## config.mk

```make
export PLATFORM = asap7
export DESIGN_NAME = carfield_mbox_fifo
export DESIGN_NICKNAME = d
export VERILOG_FILES = /design/src/rtl/carfield_mbox_fifo.sv
export SDC_FILE = /design/constraint.sdc
export NUM_CORES = 1
export LEC_CHECK = 0
export ABC_AREA = 1
export BUFFER_PORTS_ARGS = -buffer_cell BUFx2_ASAP7_75t_R
export CAP_MARGIN = 20
export CORE_MARGIN = 0.5
export CORE_UTILIZATION = 60
export CORNER = BC
export DETAILED_ROUTE_END_ITERATION = 7
export PLACE_DENSITY_LB_ADDON = 0.1
export SYNTH_ARGS = -nofsm -noshare
export SYNTH_HDL_FRONTEND = slang
export SYNTH_SLANG_ARGS = --single-unit
```

## constraint.sdc

```tcl
# times in ps, capacitances in fF
create_clock -name clk_i -period 510 [get_ports clk_i]
set_input_delay 153 -clock clk_i [delete_from_list [all_inputs] [get_ports clk_i]]
set_output_delay 153 -clock clk_i [all_outputs]
set_load 1 [all_outputs]
```

## src/rtl/carfield_mbox_fifo.sv

```systemverilog
// Carfield mailbox: host port (a) and island port (b) exchange words through two
// independent FIFOs (AB: a->b, BA: b->a), with per-side status, threshold IRQ and flush.
module carfield_mbox_fifo #(
    parameter int unsigned DataWidth = 32,
    parameter int unsigned Depth     = 8,
    parameter int unsigned AddrWidth = 12
) (
    input  logic                 clk_i,
    input  logic                 rst_ni,
    input  logic                 a_req_i,
    input  logic                 a_we_i,
    input  logic [AddrWidth-1:0] a_addr_i,
    input  logic [DataWidth-1:0] a_wdata_i,
    output logic                 a_gnt_o,
    output logic                 a_rvalid_o,
    output logic [DataWidth-1:0] a_rdata_o,
    output logic                 a_err_o,
    output logic                 a_irq_o,
    input  logic                 b_req_i,
    input  logic                 b_we_i,
    input  logic [AddrWidth-1:0] b_addr_i,
    input  logic [DataWidth-1:0] b_wdata_i,
    output logic                 b_gnt_o,
    output logic                 b_rvalid_o,
    output logic [DataWidth-1:0] b_rdata_o,
    output logic                 b_err_o,
    output logic                 b_irq_o
);

    localparam int unsigned PtrWidth = $clog2(Depth);
    localparam int unsigned CntWidth = $clog2(Depth) + 1;
    localparam logic [CntWidth-1:0] CntFull = CntWidth'(Depth);

    typedef enum logic [2:0] {
        RegTxData = 3'd0,
        RegRxData = 3'd1,
        RegStatus = 3'd2,
        RegIrqEn  = 3'd3,
        RegThresh = 3'd4,
        RegClr    = 3'd5,
        RegNone   = 3'd7
    } reg_e;

    // Index 0 is side a / FIFO AB, index 1 is side b / FIFO BA.
    // Side s pushes FIFO s and pops FIFO 1-s.
    logic [1:0]                req, we;
    logic [1:0][AddrWidth-1:0] addr;
    logic [1:0][DataWidth-1:0] wdata;

    assign req   = {b_req_i, a_req_i};
    assign we    = {b_we_i, a_we_i};
    assign addr  = {b_addr_i, a_addr_i};
    assign wdata = {b_wdata_i, a_wdata_i};

    logic unused_addr_lsbs;
    assign unused_addr_lsbs = ^{a_addr_i[1:0], b_addr_i[1:0]};

    logic [DataWidth-1:0]      mem_q [2][Depth];
    logic [1:0][PtrWidth-1:0]  wptr_q, wptr_d, rptr_q, rptr_d;
    logic [1:0][CntWidth-1:0]  cnt_q, cnt_d, thresh_q, thresh_d;
    logic [1:0]                irq_en_q, irq_en_d, ovf_q, ovf_d, irq_q, irq_d;
    logic [1:0]                rvalid_q, err_q, err_d;
    logic [1:0][DataWidth-1:0] rdata_q, rdata_d, head;
    logic [1:0]                full, empty, push_req, push_ok, pop_ok, flush, do_push;

    for (genvar f = 0; f < 2; f++) begin : g_fifo
        localparam int R = 1 - f;

        assign full[f]    = (cnt_q[f] == CntFull);
        assign empty[f]   = (cnt_q[f] == '0);
        assign head[f]    = mem_q[f][rptr_q[f]];
        // A flush by the reader wins over a same-cycle push, which is silently dropped.
        assign do_push[f] = push_ok[f] & ~flush[R];
        assign cnt_d[f]   = flush[R] ? '0
                          : cnt_q[f] + CntWidth'(do_push[f]) - CntWidth'(pop_ok[R]);
        assign wptr_d[f]  = flush[R] ? '0 : wptr_q[f] + PtrWidth'(do_push[f]);
        assign rptr_d[f]  = flush[R] ? '0 : rptr_q[f] + PtrWidth'(pop_ok[R]);
    end

    for (genvar s = 0; s < 2; s++) begin : g_side
        localparam int R = 1 - s;

        reg_e                 sel;
        logic                 wr_clr, clr_ovf, wr_irq_en, wr_thresh, err_c;
        logic [CntWidth-1:0]  thresh_eff;
        logic [DataWidth-1:0] rdata_c;

        // NOTE: every always_comb output gets a default first so no path can infer a latch.
        always_comb begin
            sel = RegNone;
            if (addr[s][AddrWidth-1:5] == '0) begin
                case (addr[s][4:2])
                    3'd0:    sel = RegTxData;
                    3'd1:    sel = RegRxData;
                    3'd2:    sel = RegStatus;
                    3'd3:    sel = RegIrqEn;
                    3'd4:    sel = RegThresh;
                    3'd5:    sel = RegClr;
                    default: sel = RegNone;
                endcase
            end
        end

        assign wr_clr      = req[s] & we[s] & (sel == RegClr);
        assign wr_irq_en   = req[s] & we[s] & (sel == RegIrqEn);
        assign wr_thresh   = req[s] & we[s] & (sel == RegThresh);
        assign clr_ovf     = wr_clr & wdata[s][0];
        assign flush[s]    = wr_clr & wdata[s][1];
        assign push_req[s] = req[s] & we[s] & (sel == RegTxData);
        assign push_ok[s]  = push_req[s] & ~full[s];
        assign pop_ok[s]   = req[s] & ~we[s] & (sel == RegRxData) & ~empty[R];

        assign irq_en_d[s] = wr_irq_en ? wdata[s][0] : irq_en_q[s];
        assign thresh_d[s] = wr_thresh ? wdata[s][CntWidth-1:0] : thresh_q[s];
        assign ovf_d[s]    = (ovf_q[s] & ~clr_ovf) | (push_req[s] & full[s]);
        assign thresh_eff  = (thresh_d[s] == '0) ? CntWidth'(1) : thresh_d[s];
        assign irq_d[s]    = irq_en_d[s] & (cnt_d[R] >= thresh_eff);

        always_comb begin
            case (sel)
                RegTxData:           err_c = ~we[s] | full[s];
                RegRxData:           err_c = we[s] | empty[R];
                RegStatus:           err_c = we[s];
                RegIrqEn, RegThresh: err_c = 1'b0;
                RegClr:              err_c = ~we[s];
                default:             err_c = 1'b1;
            endcase
            err_c   = err_c & req[s];
            rdata_c = '0;
            if (req[s] && !we[s] && !err_c) begin
                case (sel)
                    RegRxData: rdata_c = head[R];
                    RegStatus: begin
                        rdata_c[0]               = empty[R];
                        rdata_c[1]               = full[s];
                        rdata_c[2]               = ovf_q[s];
                        rdata_c[8 +: CntWidth]   = cnt_q[R];
                        rdata_c[16 +: CntWidth]  = cnt_q[s];
                    end
                    RegIrqEn:  rdata_c = DataWidth'(irq_en_q[s]);
                    RegThresh: rdata_c = DataWidth'(thresh_q[s]);
                    default:   rdata_c = '0;
                endcase
            end
        end

        assign err_d[s]   = err_c;
        assign rdata_d[s] = rdata_c;
    end

    // NOTE: sequential state uses non-blocking assignments so every register samples pre-edge values.
    always_ff @(posedge clk_i or negedge rst_ni) begin
        if (!rst_ni) begin
            // NOTE: FIFO storage is cleared on reset as well, so no stale message survives it.
            for (int f = 0; f < 2; f++) begin
                for (int i = 0; i < int'(Depth); i++) begin
                    mem_q[f][i] <= '0;
                end
            end
            wptr_q   <= '0;
            rptr_q   <= '0;
            cnt_q    <= '0;
            thresh_q <= {2{CntWidth'(1)}};
            irq_en_q <= '0;
            ovf_q    <= '0;
            irq_q    <= '0;
            rvalid_q <= '0;
            err_q    <= '0;
            rdata_q  <= '0;
        end else begin
            for (int f = 0; f < 2; f++) begin
                if (do_push[f]) begin
                    mem_q[f][wptr_q[f]] <= wdata[f];
                end
            end
            wptr_q   <= wptr_d;
            rptr_q   <= rptr_d;
            cnt_q    <= cnt_d;
            thresh_q <= thresh_d;
            irq_en_q <= irq_en_d;
            ovf_q    <= ovf_d;
            irq_q    <= irq_d;
            rvalid_q <= req;
            err_q    <= err_d;
            rdata_q  <= rdata_d;
        end
    end

    assign a_gnt_o    = a_req_i;
    assign b_gnt_o    = b_req_i;
    assign a_rvalid_o = rvalid_q[0];
    assign b_rvalid_o = rvalid_q[1];
    assign a_rdata_o  = rdata_q[0];
    assign b_rdata_o  = rdata_q[1];
    assign a_err_o    = err_q[0];
    assign b_err_o    = err_q[1];
    assign a_irq_o    = irq_q[0];
    assign b_irq_o    = irq_q[1];

endmodule

```

==> results of run 1 <==
logic make-up after synthesis:
family                   Yosys count  share of synthesized area, %
AO/OA/AOI/OAI                   1265                          27.4
XOR/XNOR                           8                         0.287
adder cells (fa/ha/maj)            2                        0.0913
buffers and inverters            365                          5.25
flip-flops                       614                          52.0
other                              1                       0.00978
AND/OR/NAND/NOR                  717                          15.0
layout by cell type (no fill, tap or decap), types with 3 or more instances in the layout:
cell,instances
BUFx16f,33
NAND2x2,24
INVx3,6
OAI22x1,14
AO22x1,3
AO32x1,20
NOR3x1,3
TIEHIx1,614
OR4x1,4
BUFx3,34
NAND3x1,8
INVx2,3
BUFx12,7
INVx1,142
BUFx2,164
DFFASRHQNx1,614
NOR2x2,11
AND2x2,58
XOR2x2,6
AOI21x1,54
BUFx6f,28
AND3x1,19
AO21x1,612
NOR3x2,3
NAND2x1,530
NOR2x1,46
OAI21x1,14
OA21x2,543
BUFx8,12
synth_stat cells, drive strengths merged:
library cell    n
DFFASRHQN     614
AO21          612
NAND2         554
OA21          543
BUF           218
INV           147
AND2           60
NOR2           57
AOI21          54
AND3           23
AO32           20
OAI21          14
OAI22          14
NAND3          10
NOR3            6
XOR2            6
OR4             4
AO22            3
AO221           2
FA              2
OA211           2
XNOR2           2
AND4            1
AOI22           1
OR2             1
OR5             1
TIEHI           1
state kept, by name, indices dropped and copies added, names as in the netlist:
signal,count
a_rdata_o,32
b_rdata_o,32
cnt_q,8
err_q,2
irq_en_q,2
irq_q,2
mem_q,512
ovf_q,2
rptr_q,6
rvalid_q,2
thresh_q,8
wptr_q,6
path summary, 6_finish.rpt:
path / startpoint / endpoint
min: ovf_q[1] / ovf_q[1]
max reg2reg: cnt_q[0] / irq_q[1]
max in group asynchronous: rst_ni / mem_q[351]
min reg2reg: ovf_q[1] / ovf_q[1]
max: a_addr_i[9] / irq_q[1]
min in group asynchronous: rst_ni / a_rdata_o[24]
layout make-up:
| cell class | instances | area [µm²] | share of cell area [%] |
|---|---|---|---|
| flip-flops and latches | 614 | 233 | 46.7 |
| multi-input cells | 1992 | 191 | 38.3 |
| tie cells | 614 | 26.9 | 5.38 |
| repair buffers | 224 | 19.2 | 3.85 |
| clock buffers | 54 | 14.1 | 2.83 |
| well taps | 251 | 7.32 | 1.47 |
| inverters | 147 | 6.53 | 1.31 |
| clock inverters | 8 | 0.904 | 0.181 |
through the flow:
step	hold slack (ps)	util, %	cells	cell area, µm²	power [mW]
global route	39.5	67.9	3904	499	3.25
CTS	37.9	67.9	3904	499	3.18
detailed placement	37.7	65.8	3842	484	1.79
floorplan	36.3	-	3585	474	1.70
finish	38.0	67.9	3904	499	3.18
global placement	37.6	65.8	3841	483	1.79
worst reg2reg max path, stage delays in order (launching register included):
cell	delay (ps)
DFFASRHQNx1	61
AND2x2	27
AND3x1	34
INVx1	15
NAND3x1	28
NOR2x2	18
NOR2x2	16
OAI21x1	14
FAx1	23
XOR2x2	24
NOR2x1	10
INVx1	12
AND2x2	19
AOI21x1	11
OAI21x1	10
AOI21x1	10
layer usage:
| metal | global-route usage, % | part of all wire, % | wire length (µm) | vias to the layer above |
|---|---|---|---|---|
| M7 | 0 | 0 | 0 | - |
| M6 | 0 | 0 | 0 | 0 |
| M5 | 2.29 | 2.4 | 224 | 0 |
| M4 | 2.62 | 12 | 1140 | 184 |
| M3 | 30.4 | 52 | 4890 | 2237 |
| M2 | 34.1 | 33 | 3140 | 17171 |
| M1 | - | - | - | 10643 |
report_power, final:
group	leakage (nW)	internal (mW)	switching (mW)	total, mW
Combinational	214	0.0721	0.175	0.247
Sequential	77.5	1.49	0.0136	1.51
Clock	14.4	0.781	0.646	1.43
Total	306	2.35	0.834	3.18
==> results, run 1 <==
- Dividing the final minimum period by the clock period gives 76.5%.
- Summing every instance area after synthesis gives 447 µm².
- DFFASRHQNx1 takes more of the synthesized area than any other cell.
- The count of buffers from port buffering is ~160.
- The number of failing hold endpoints at the final stage is 0.
- The full die area is about 800 µm².
- The run finished with clean final reports.
- Static timing analysis puts the maximum clock frequency at 2560 MHz.
- The number of DRC violations after detailed-routing iteration 0 is roughly 820.
- The class of the worst hold path is register to register.
- The register bit count reported by yosys is 614.
- The wire-length estimate of the detail-placed layout is a little under 6000 µm.
- Counting buffers and inverters, the worst setup path is 18 cells deep.
- The clock latency on the worst-skew pair is 73 ps.
- The overall routing resource usage is between 10 and 15%.
- The worst setup path is launched from an input pin.
- The wire length of the first global-routing pass is 14,900 µm.
- Adding up every negative setup slack in the final design gives 0 ps.
- After clock tree synthesis, the flow added hold-fix buffers numbering 0.
- In the routed design, unresolved DRC markers number 0.
- After clock tree synthesis, the setup repair step added 0 buffers.
- The via total after detailed routing is approximately 30,000.
- The global placer's final weighted congestion is slightly below 0.6.
- The fraction of layout instances using a drive strength above 1 is roughly a quarter.
- The average cell area after synthesis is 0.150 µm².
- The required time at the worst-slack endpoint is 564 ps.
- The total of cells resized after clock tree synthesis is 0.
- The post-route worst setup slack is 120 ps.
- The average vias per placed instance is 7.74.
- The buffer depth of the longest clock path is 3.
- The biggest cell delay along the critical path is 27 ps.
- The instance count of the mapped netlist is slightly below 3,000.
- The critical-path maximum fanout is 4.
- The final-stage net count is 3,723.
- The layout filler cell count is 3,755.
- The share of the Yosys chip area taken by registers is between 50% and 60%.
- Summed over its instances, the top area cell type makes up 52.0% of the synthesized netlist area.
- The global route total overflow is 0.
- The slowest stage of the critical path belongs to the cell NAND3x1.
- The transition time of the tightest slew-check pin is 293 ps.
- The die height is 28.3 µm.
- The smallest clock period supported by the final layout is computed as 390 ps.
- In this run the remaining antenna-violating nets after routing total 0.
- After detailed routing, the average wire length per cell comes to roughly 2.4 µm.
- The final setup violation count is 0.
- At the placement stage, the worst setup path has a slack of 53.1 ps.
- In this run the power density over the cells is 6380 nW/µm².
- The cell that appears most often on the critical path is NOR2x1.
- STA classifies the critical path endpoint as a register.
- After floorplanning, the core was divided into 100 placement rows.
- The worst register-to-register path has a setup slack of 164 ps.
- CTS saw 614 sinks.
- The final count of pins violating max slew is 0.
- The clock tree from TritonCTS is built.
- The via count of the first global-routing pass was 28,134.
- The number of distinct standard cells referenced by the synthesized netlist is 38.
- The maximum level of the CTS H-tree is 2.
- The number of cells traversed by the worst hold path is 1.
- Grouping stages by cell kind, the critical path spends the most delay in simple AND/OR/NAND/NOR gates.
- The tool flagged a number of max-cap violations equal to 0.
- The worst pin sits at a relative slew slack of 8.42%.
- The total inserted antenna cells is 0.
- The arrival time reported for the critical path endpoint is 444 ps.
- For this design the static power due to leakage is 306 nW.
- The initial cell density of the core is roughly 60%.
- For the final database, setup skew stands at 7.76 ps.
- The root buffer cell chosen for the clock tree is BUFx8.
- The worst supply voltage drop on vdd is 0.00473 V.
- For this run, the number of Yosys warnings is 1.
- The critical path start-end classification is input pin to register.
- Traced cell by cell, the critical path runs through BUFx2 -> NOR2x1 -> NAND2x2 -> NOR3x2 -> NAND2x1 -> NOR2x1 -> NAND3x1 -> NOR2x2 -> NOR2x2 -> OAI21x1 -> FAx1 -> XOR2x2 -> NOR2x1 -> INVx1 -> AND2x2 -> AOI21x1 -> OAI21x1 -> AOI21x1.
- The worst reg-to-reg path cell count is 15.
- For this run, the detailed router's first-pass iteration total came to 4.
- 166 I/O pins were placed.
- The area growth from synthesis to layout is 11.5%.
- Setup repair after global routing left no endpoint under its margin.
- The pin count of the biggest net entering global routing is 130.
- The area of the core region is 735 µm².
- The clock buffer count from CTS is 34.
- The routed design has 9400 µm of wire.
- Clock-pin slew was measured on the worst setup and hold paths at 13 ps.
- From left edge to right edge, the die measures approximately 28 µm.
- By area the synthesized netlist is led by DFFASRHQNx1 (52%), OA21x2 (12%), AO21x1 (12%).
- The combined buffer and inverter count along the critical path is 2.
Note: power is estimated with default switching activity, not from simulation.
==> inputs of run 2 (changes only) <==
--- a/config.mk
+++ b/config.mk
@@ -9,7 +9,7 @@
 export BUFFER_PORTS_ARGS = -buffer_cell BUFx2_ASAP7_75t_R
 export CAP_MARGIN = 20
 export CORE_MARGIN = 0.5
-export CORE_UTILIZATION = 60
+export CORE_UTILIZATION = 56
 export CORNER = BC
 export DETAILED_ROUTE_END_ITERATION = 7
 export PLACE_DENSITY_LB_ADDON = 0.1
==> constraint.sdc (replaced) <==
# times in ps, capacitances in fF
create_clock -name clk_i -period 334 [get_ports clk_i]
set_input_delay 100.2 -clock clk_i [delete_from_list [all_inputs] [get_ports clk_i]]
set_output_delay 100.2 -clock clk_i [all_outputs]
set_load 1 [all_outputs]
==> results, run 2 (synthesis gave the netlist of run 1 again) <==
- The residual DRC count is 0.
- The clock tree from TritonCTS is built.
- The die covers 856 µm².
- The analysis attributes to net switching a power of 1.25 mW.
- The startpoint class of the critical path is a register.
- The final layout contains routed wiring with a total length of 9550 µm.
- Clock tree synthesis inserted a total of 34 buffers.
- The achievable clock frequency is 3100 MHz.
- The global route total overflow is 0.
- The number of failing hold endpoints at the final stage is 0.
- In this run the worst path has a maximum fanout of 5.
- Data arrives at the worst endpoint at 376 ps.
- The clock net in this run drives a total of between 600 and 700 sinks.
- The overall routing resource usage is 13.3%.
- Dividing the detail-routed wire length by the instance count gives 2.38 µm.
- After floorplanning, the core was divided into 104 placement rows.
- The total power of the final layout is 4.72 mW.
- The number of buffers and inverters on the critical path is 4.
- Once the floorplan was initialized, standard cells occupied ~57% of the core.
- Setup violations remaining at the end of the flow were counted as 0.
- The via count of the first global-routing pass is between 20,000 and 30,000.
- At the worst endpoint, the required time is 387 ps.
- The biggest cell delay along the critical path is 54 ps.
- The average vias per placed instance is 7.59.
- The die is 29.3 µm tall.
- Detailed routing inserted a total of roughly 30,000 vias.
- The H-tree was split into 2 levels.
- Walking the worst path, the cells encountered are INVx1 -> OR4x1 -> NAND2x1 -> INVx1 -> NAND2x2 -> INVx1 -> NOR3x1 -> OAI21x1 -> FAx1 -> XOR2x2 -> NOR2x1 -> INVx1 -> AND2x2 -> AOI21x1 -> OAI21x1 -> AOI21x1.
- For the worst flop-to-flop path, the logic depth is 16.
- Sequential cells burn about half of the power.
- The clock share of power is between 40% and 50%.
- Setup repair after global routing left no endpoint under its margin.
- Entering global routing, the biggest net connects 130 pins.
- In this run the static leakage power is 324 nW.
- The layout filler cell count is 3,992.
- The number of buffers inserted by hold repair at cts is 0.
- The worst supply voltage drop on vdd is between 0.004 and 0.005 V.
- The combinational share of power is 8.8%.
- The worst slack at placement is -40.2 ps.
- The root buffer cell is BUFx8.
- The path class of the tightest hold or removal check is input pin to async pin.
- The number of DRC violations after detailed-routing iteration 0 is 750.
- The minimum clock period is between 300 and 400 ps.
- The total of cells resized after clock tree synthesis is 0.
- The first global-routing pass estimated 14,900 µm of wire.
- Power spread over the standard cell area amounts to 9250 nW/µm².
- The master of the slowest instance on the critical path is DFFASRHQNx1.
- The core region is roughly 790 µm².
- In the layout the commonest cells are DFFASRHQNx1 (614), TIEHIx1 (614), AO21x1 (612).
- The die width is 29.3 µm.
- The internal power summed over all cells is 3.46 mW.
- The buffer depth of the longest clock path is 3.
- The flow ran to the end, and the final reports show no timing, DRC or antenna violations.
- The clock latency on the worst-skew pair is 71 ps.
- Cells with a size suffix above 1 make up 28.1% of the layout.
- The final count of pins violating max slew is 0.
- The flip-flop count of the largest register, all copies and words added is between 500 and 600.
- The sequential standard cell area is 233 µm².
- After layout, the worst setup slack is 11.5 ps.
- The most flop-heavy register is mem_q.
- After clock tree synthesis, the clock-pin slew on the worst setup and hold paths is 15 ps.
- The congestion estimate from routability-driven global placement came to 0.569.
- The most numerous cell type found on the critical path is INVx1.
- 0 antenna diodes ended up in the layout.
- The final antenna-violating net count is 0.
- The footprint of the multi-input gates is 192 µm².
- Net switching is 26.6% of the power.
- Measured on the finished design, the core utilization comes to 64.4%.
- The count of buffers from port buffering is 161.
- The final worst hold slack is 29.3 ps.
- The critical path start-end classification is register to register.
- The capturing element type of the critical path is a register.
- For the final database, setup skew stands at 8.07 ps.
- The transition time of the tightest slew-check pin is 244 ps.
- The area growth from synthesis to layout is 14.0%.
- The total stage count of the critical path is 16.
- The dominant delay contributor by cell family on the critical path is simple AND/OR/NAND/NOR gates.
- The HPWL after detailed placement is 6200 µm.
- Pin placement for this block handled about 170 I/O pins.
- Across the run, the number of max-cap violations was 0.
- The number of detailed-route iterations in the first pass is 4.
- Headroom to the max-slew limit came out at 23.8%.
- The final layout contains 3,830 nets.
- The period utilization is between 90 and 100%.
- The number of setup buffers added after CTS is 0.
[run 2: worst paths after layout]
check | from | slack (ps) | endpoint
setup / recovery | cnt_q[0] | 11 | irq_q[1]
hold / removal | rst_ni | 29 | a_rdata_o[29]
setup reg to reg | cnt_q[0] | 11 | irq_q[1]
hold reg to reg | ovf_q[1] | 38 | ovf_q[1]
max in group asynchronous | rst_ni | 160 | thresh_q[0]
min in group clk_i | ovf_q[1] | 38 | ovf_q[1]
[run 2: layout make-up]
type / instances / share of cell area, %
Clock buffer: 47 / 2.44
Clock inverter: 7 / 0.172
Inverter: 147 / 1.28
Multi-Input combinational cell: 1992 / 37.6
Sequential cell: 614 / 45.6
Tap cell: 261 / 1.49
Tie cell: 614 / 5.27
Timing Repair Buffer: 331 / 6.15
[run 2: power by group through the flow]
stage                     sequential [mW]  combinational [mW]  clock, mW
after global routing                 2.29               0.437       2.10
final                                2.29               0.413       2.01
after floorplan                      2.35               0.246          0
after detailed placement             2.35               0.406          0
after global placement               2.35               0.402          0
after CTS                            2.29               0.407       2.03
[run 2: routing by layer]
metal / wire length [µm] / vias to the layer above / GRT usage [%]
M6: 0 / 0 / 0
M5: 194 / 0 / 1.94
M1: - / 10845 / -
M2: 3320 / 17403 / 32.2
M3: 5050 / 2033 / 29.1
M4: 987 / 174 / 1.97
M7: 0 / - / 0
[run 2: metrics by stage]
step | cells | setup TNS [ps] | area (µm²)
6_report | 4013 | 0 | 510
3_3_place_gp | 3955 | -1346 | 496
5_1_grt | 4013 | 0 | 510
3_5_place_dp | 3955 | -2140 | 496
2_1_floorplan | 3585 | -47.5 | 475
4_1_cts | 4009 | 0 | 509
==> inputs of run 3 (changes only) <==
--- a/config.mk
+++ b/config.mk
@@ -8,8 +8,10 @@
 export ABC_AREA = 1
 export BUFFER_PORTS_ARGS = -buffer_cell BUFx2_ASAP7_75t_R
 export CAP_MARGIN = 20
+export CELL_PAD_IN_SITES_DETAIL_PLACEMENT = 1
+export CELL_PAD_IN_SITES_GLOBAL_PLACEMENT = 2
 export CORE_MARGIN = 0.5
-export CORE_UTILIZATION = 56
+export CORE_UTILIZATION = 39
 export CORNER = BC
 export DETAILED_ROUTE_END_ITERATION = 7
 export PLACE_DENSITY_LB_ADDON = 0.1
==> results, run 3 (synthesis gave the netlist of run 1 again) <==
- The flow ran to the end, and the final reports show no timing, DRC or antenna violations.
- Dividing total power by cell area gives a power density of 9450 nW/µm².
- Clock tree synthesis found a total of roughly 610 sinks.
- The worst hold path belongs to the class input pin to async pin.
- Once detail routing completed, the nets flagged for antenna violations numbered 0.
- The critical path start-end classification is register to register.
- The routed design has around 11,000 µm of wire.
- Entering global routing, the biggest net connects 130 pins.
- The clock passes through at most 3 buffers.
- The global placer's final weighted congestion is ~0.55.
- Max-cap violations in this run came to 0.
- The minimum clock period is 313 ps.
- The residual DRC count is 0.
- The sum of M3 wire segment lengths after detailed routing is between 5000 and 6000 µm.
- The startpoint of the lowest-slack register-to-register path is cnt_q[0].
- The average routed wire per standard cell is 2.69 µm.
- After layout, the worst path uses between 90% and 100% of the clock period.
- The achievable clock frequency is 3200 MHz.
- The wire length of the first global-routing pass is around 17,000 µm.
- The count of buffers added on input and output ports is around 160.
- The via total after detailed routing is 30,459.
- Among all stages on the critical path, the largest delay is contributed by DFFASRHQNx1.
- The number of failing hold endpoints at the final stage is 0.
- STA puts the critical path data arrival time at 370 ps.
- From bottom edge to top edge, the die measures 34.9 µm.
- The largest single stage delay on the critical path is about 50 ps.
- Setup violations remaining at the end of the flow were counted as 0.
- The root buffer cell is BUFx8.
- The clock tree from TritonCTS is built.
- The footprint of the multi-input gates is between 150 and 200 µm².
- The required time at the worst-slack endpoint is ~400 ps.
- The cell repeated most along the worst path is INVx1.
- The post-route M2 wirelength is 4330 µm.
- Before antenna repair, the detailed router went through 4 iterations.
- The maximum level of the CTS H-tree is 2.
- The design draws just under 5 mW.
- Measured in cells, the most critical reg-to-reg path has a length of 16.
- The transition time of the tightest slew-check pin is 221 ps.
- The internal reg-to-reg setup slack is 21 ps.
- The global route total overflow is 0.
- The fraction of layout instances using a drive strength above 1 is between 20% and 30%.
- The clock latency on the worst-skew pair is 75 ps.
- The routed design uses 610 µm of M4 wire.
- The top-level I/O count is 166.
- Broken down by cell family, the worst path's largest delay share belongs to simple AND/OR/NAND/NOR gates.
- The initialized floorplan defines approximately 130 standard-cell rows.
- The startpoint class of the critical path is a register.
- The signal on the critical path passes through INVx1 -> OR4x1 -> NAND2x1 -> INVx1 -> NAND2x2 -> INVx1 -> NOR3x1 -> OAI21x1 -> FAx1 -> XOR2x2 -> NOR2x1 -> INVx1 -> AND2x2 -> AOI21x1 -> OAI21x1 -> AOI21x1.
- The number of placed instances, taps included, is 4,037.
- The floorplan step set the die width to 34.9 µm.
- The flip-flop count of the largest register, all copies and words added is between 500 and 600.
- After clock tree synthesis, the clock-pin slew on the worst setup and hold paths is about 13 ps.
- Registers take 233 µm².
- The number of DRC violations after detailed-routing iteration 0 is 512.
- The final-stage net count is approximately 3,900.
- The area of the core region is about 1100 µm².
- The layout filler cell count is roughly 7,000.
- The overall routing resource usage is 10.8%.
- The number of antenna diodes in the final layout is 0.
- Measured against its own limit, the worst slew margin works out to between 30% and 40%.
- Excluding fillers, the count of instances in the completed layout stands at 4,096.
- The analysis attributes to cell leakage a power of 327 nW.
- The area growth from synthesis to layout is 15.0%.
- The setup skew after layout is ~7 ps.
- The worst register-to-register path ends at irq_q[1].
- Across the VDD grid, the largest voltage drop is 0.00429 V.
- Once the floorplan was initialized, standard cells occupied 39.2% of the core.
- Leaving out fill and tap cells, the most frequent cells in the layout are DFFASRHQNx1 (614), TIEHIx1 (614), AO21x1 (612).
- The average vias per placed instance is 7.44.
- STA classifies the critical path endpoint as a register.
- The combined buffer and inverter count along the critical path is 4.
- The via count of the first global-routing pass is 29,616.
- The clock buffer count from CTS is 36.
- Detailed placement finished with a half-perimeter wire length of between 7000 and 8000 µm.
- Setup repair after global routing left no endpoint under its margin.
- The full die area is around 1200 µm².
- The most flop-heavy register is mem_q.
- The final count of pins violating max slew was 0.
- Of all nets on the critical path, the largest fanout is 4.
[run 3: per-stage QoR]
step | util, % | instance area, µm² | setup WS (ps) | hold WS [ps] | setup TNS [ps]
CTS | 45.1 | 514 | 10.1 | 27.5 | 0
global placement | 43.8 | 500 | -38.5 | 37.9 | -2526
detailed placement | 43.8 | 500 | -42.6 | 37.9 | -3393
finish | 45.1 | 515 | 21.1 | 29.0 | 0
floorplan | - | 475 | -24.0 | 36.3 | -47.5
global route | 45.1 | 515 | 3.87 | 26.4 | 0
[run 3: metal layers]
metal,share of wire (%),GRT usage [%],up-vias
M4,5.5,1.60,164
M6,0,0,0
M2,39,25.2,18217
M3,53,24.0,1171
M1,-,-,10907
M7,0,0,-
M5,2.0,1.75,0
[run 3: layout make-up]
| class | count | share of cell area (%) |
|---|---|---|
| Clock buffer | 53 | 2.68 |
| Clock inverter | 3 | 0.113 |
| Inverter | 147 | 1.28 |
| Multi-Input combinational cell | 1992 | 37.2 |
| Sequential cell | 614 | 45.2 |
| Tap cell | 313 | 1.77 |
| Tie cell | 614 | 5.22 |
| Timing Repair Buffer | 360 | 6.47 |
[run 3: repair_timing]
item	CTS	global route
setup buffers	0	3
setup endpoints to repair	0	1
hold buffers	0	0
gates resized for setup	0	0
[run 3: how the worst max path moves through the flow]
stage / start / endpoint / slack [ps] / cells after the start
2_1_floorplan: a_addr_i[9] / irq_q[1] / -24 / 17
3_3_place_gp: b_addr_i[9] / irq_q[0] / -38 / 18
3_5_place_dp: b_addr_i[9] / irq_q[0] / -43 / 18
4_1_cts: cnt_q[0] / irq_q[1] / 10 / 16
5_1_grt: cnt_q[0] / irq_q[1] / 4 / 16
6_report: cnt_q[0] / irq_q[1] / 21 / 16
[run 3: report_power, final]
group | total (mW) | internal [mW] | switching [mW]
clock | 2.15 | 1.16 | 0.990
sequential | 2.29 | 2.28 | 0.0105
combinational | 0.426 | 0.133 | 0.292
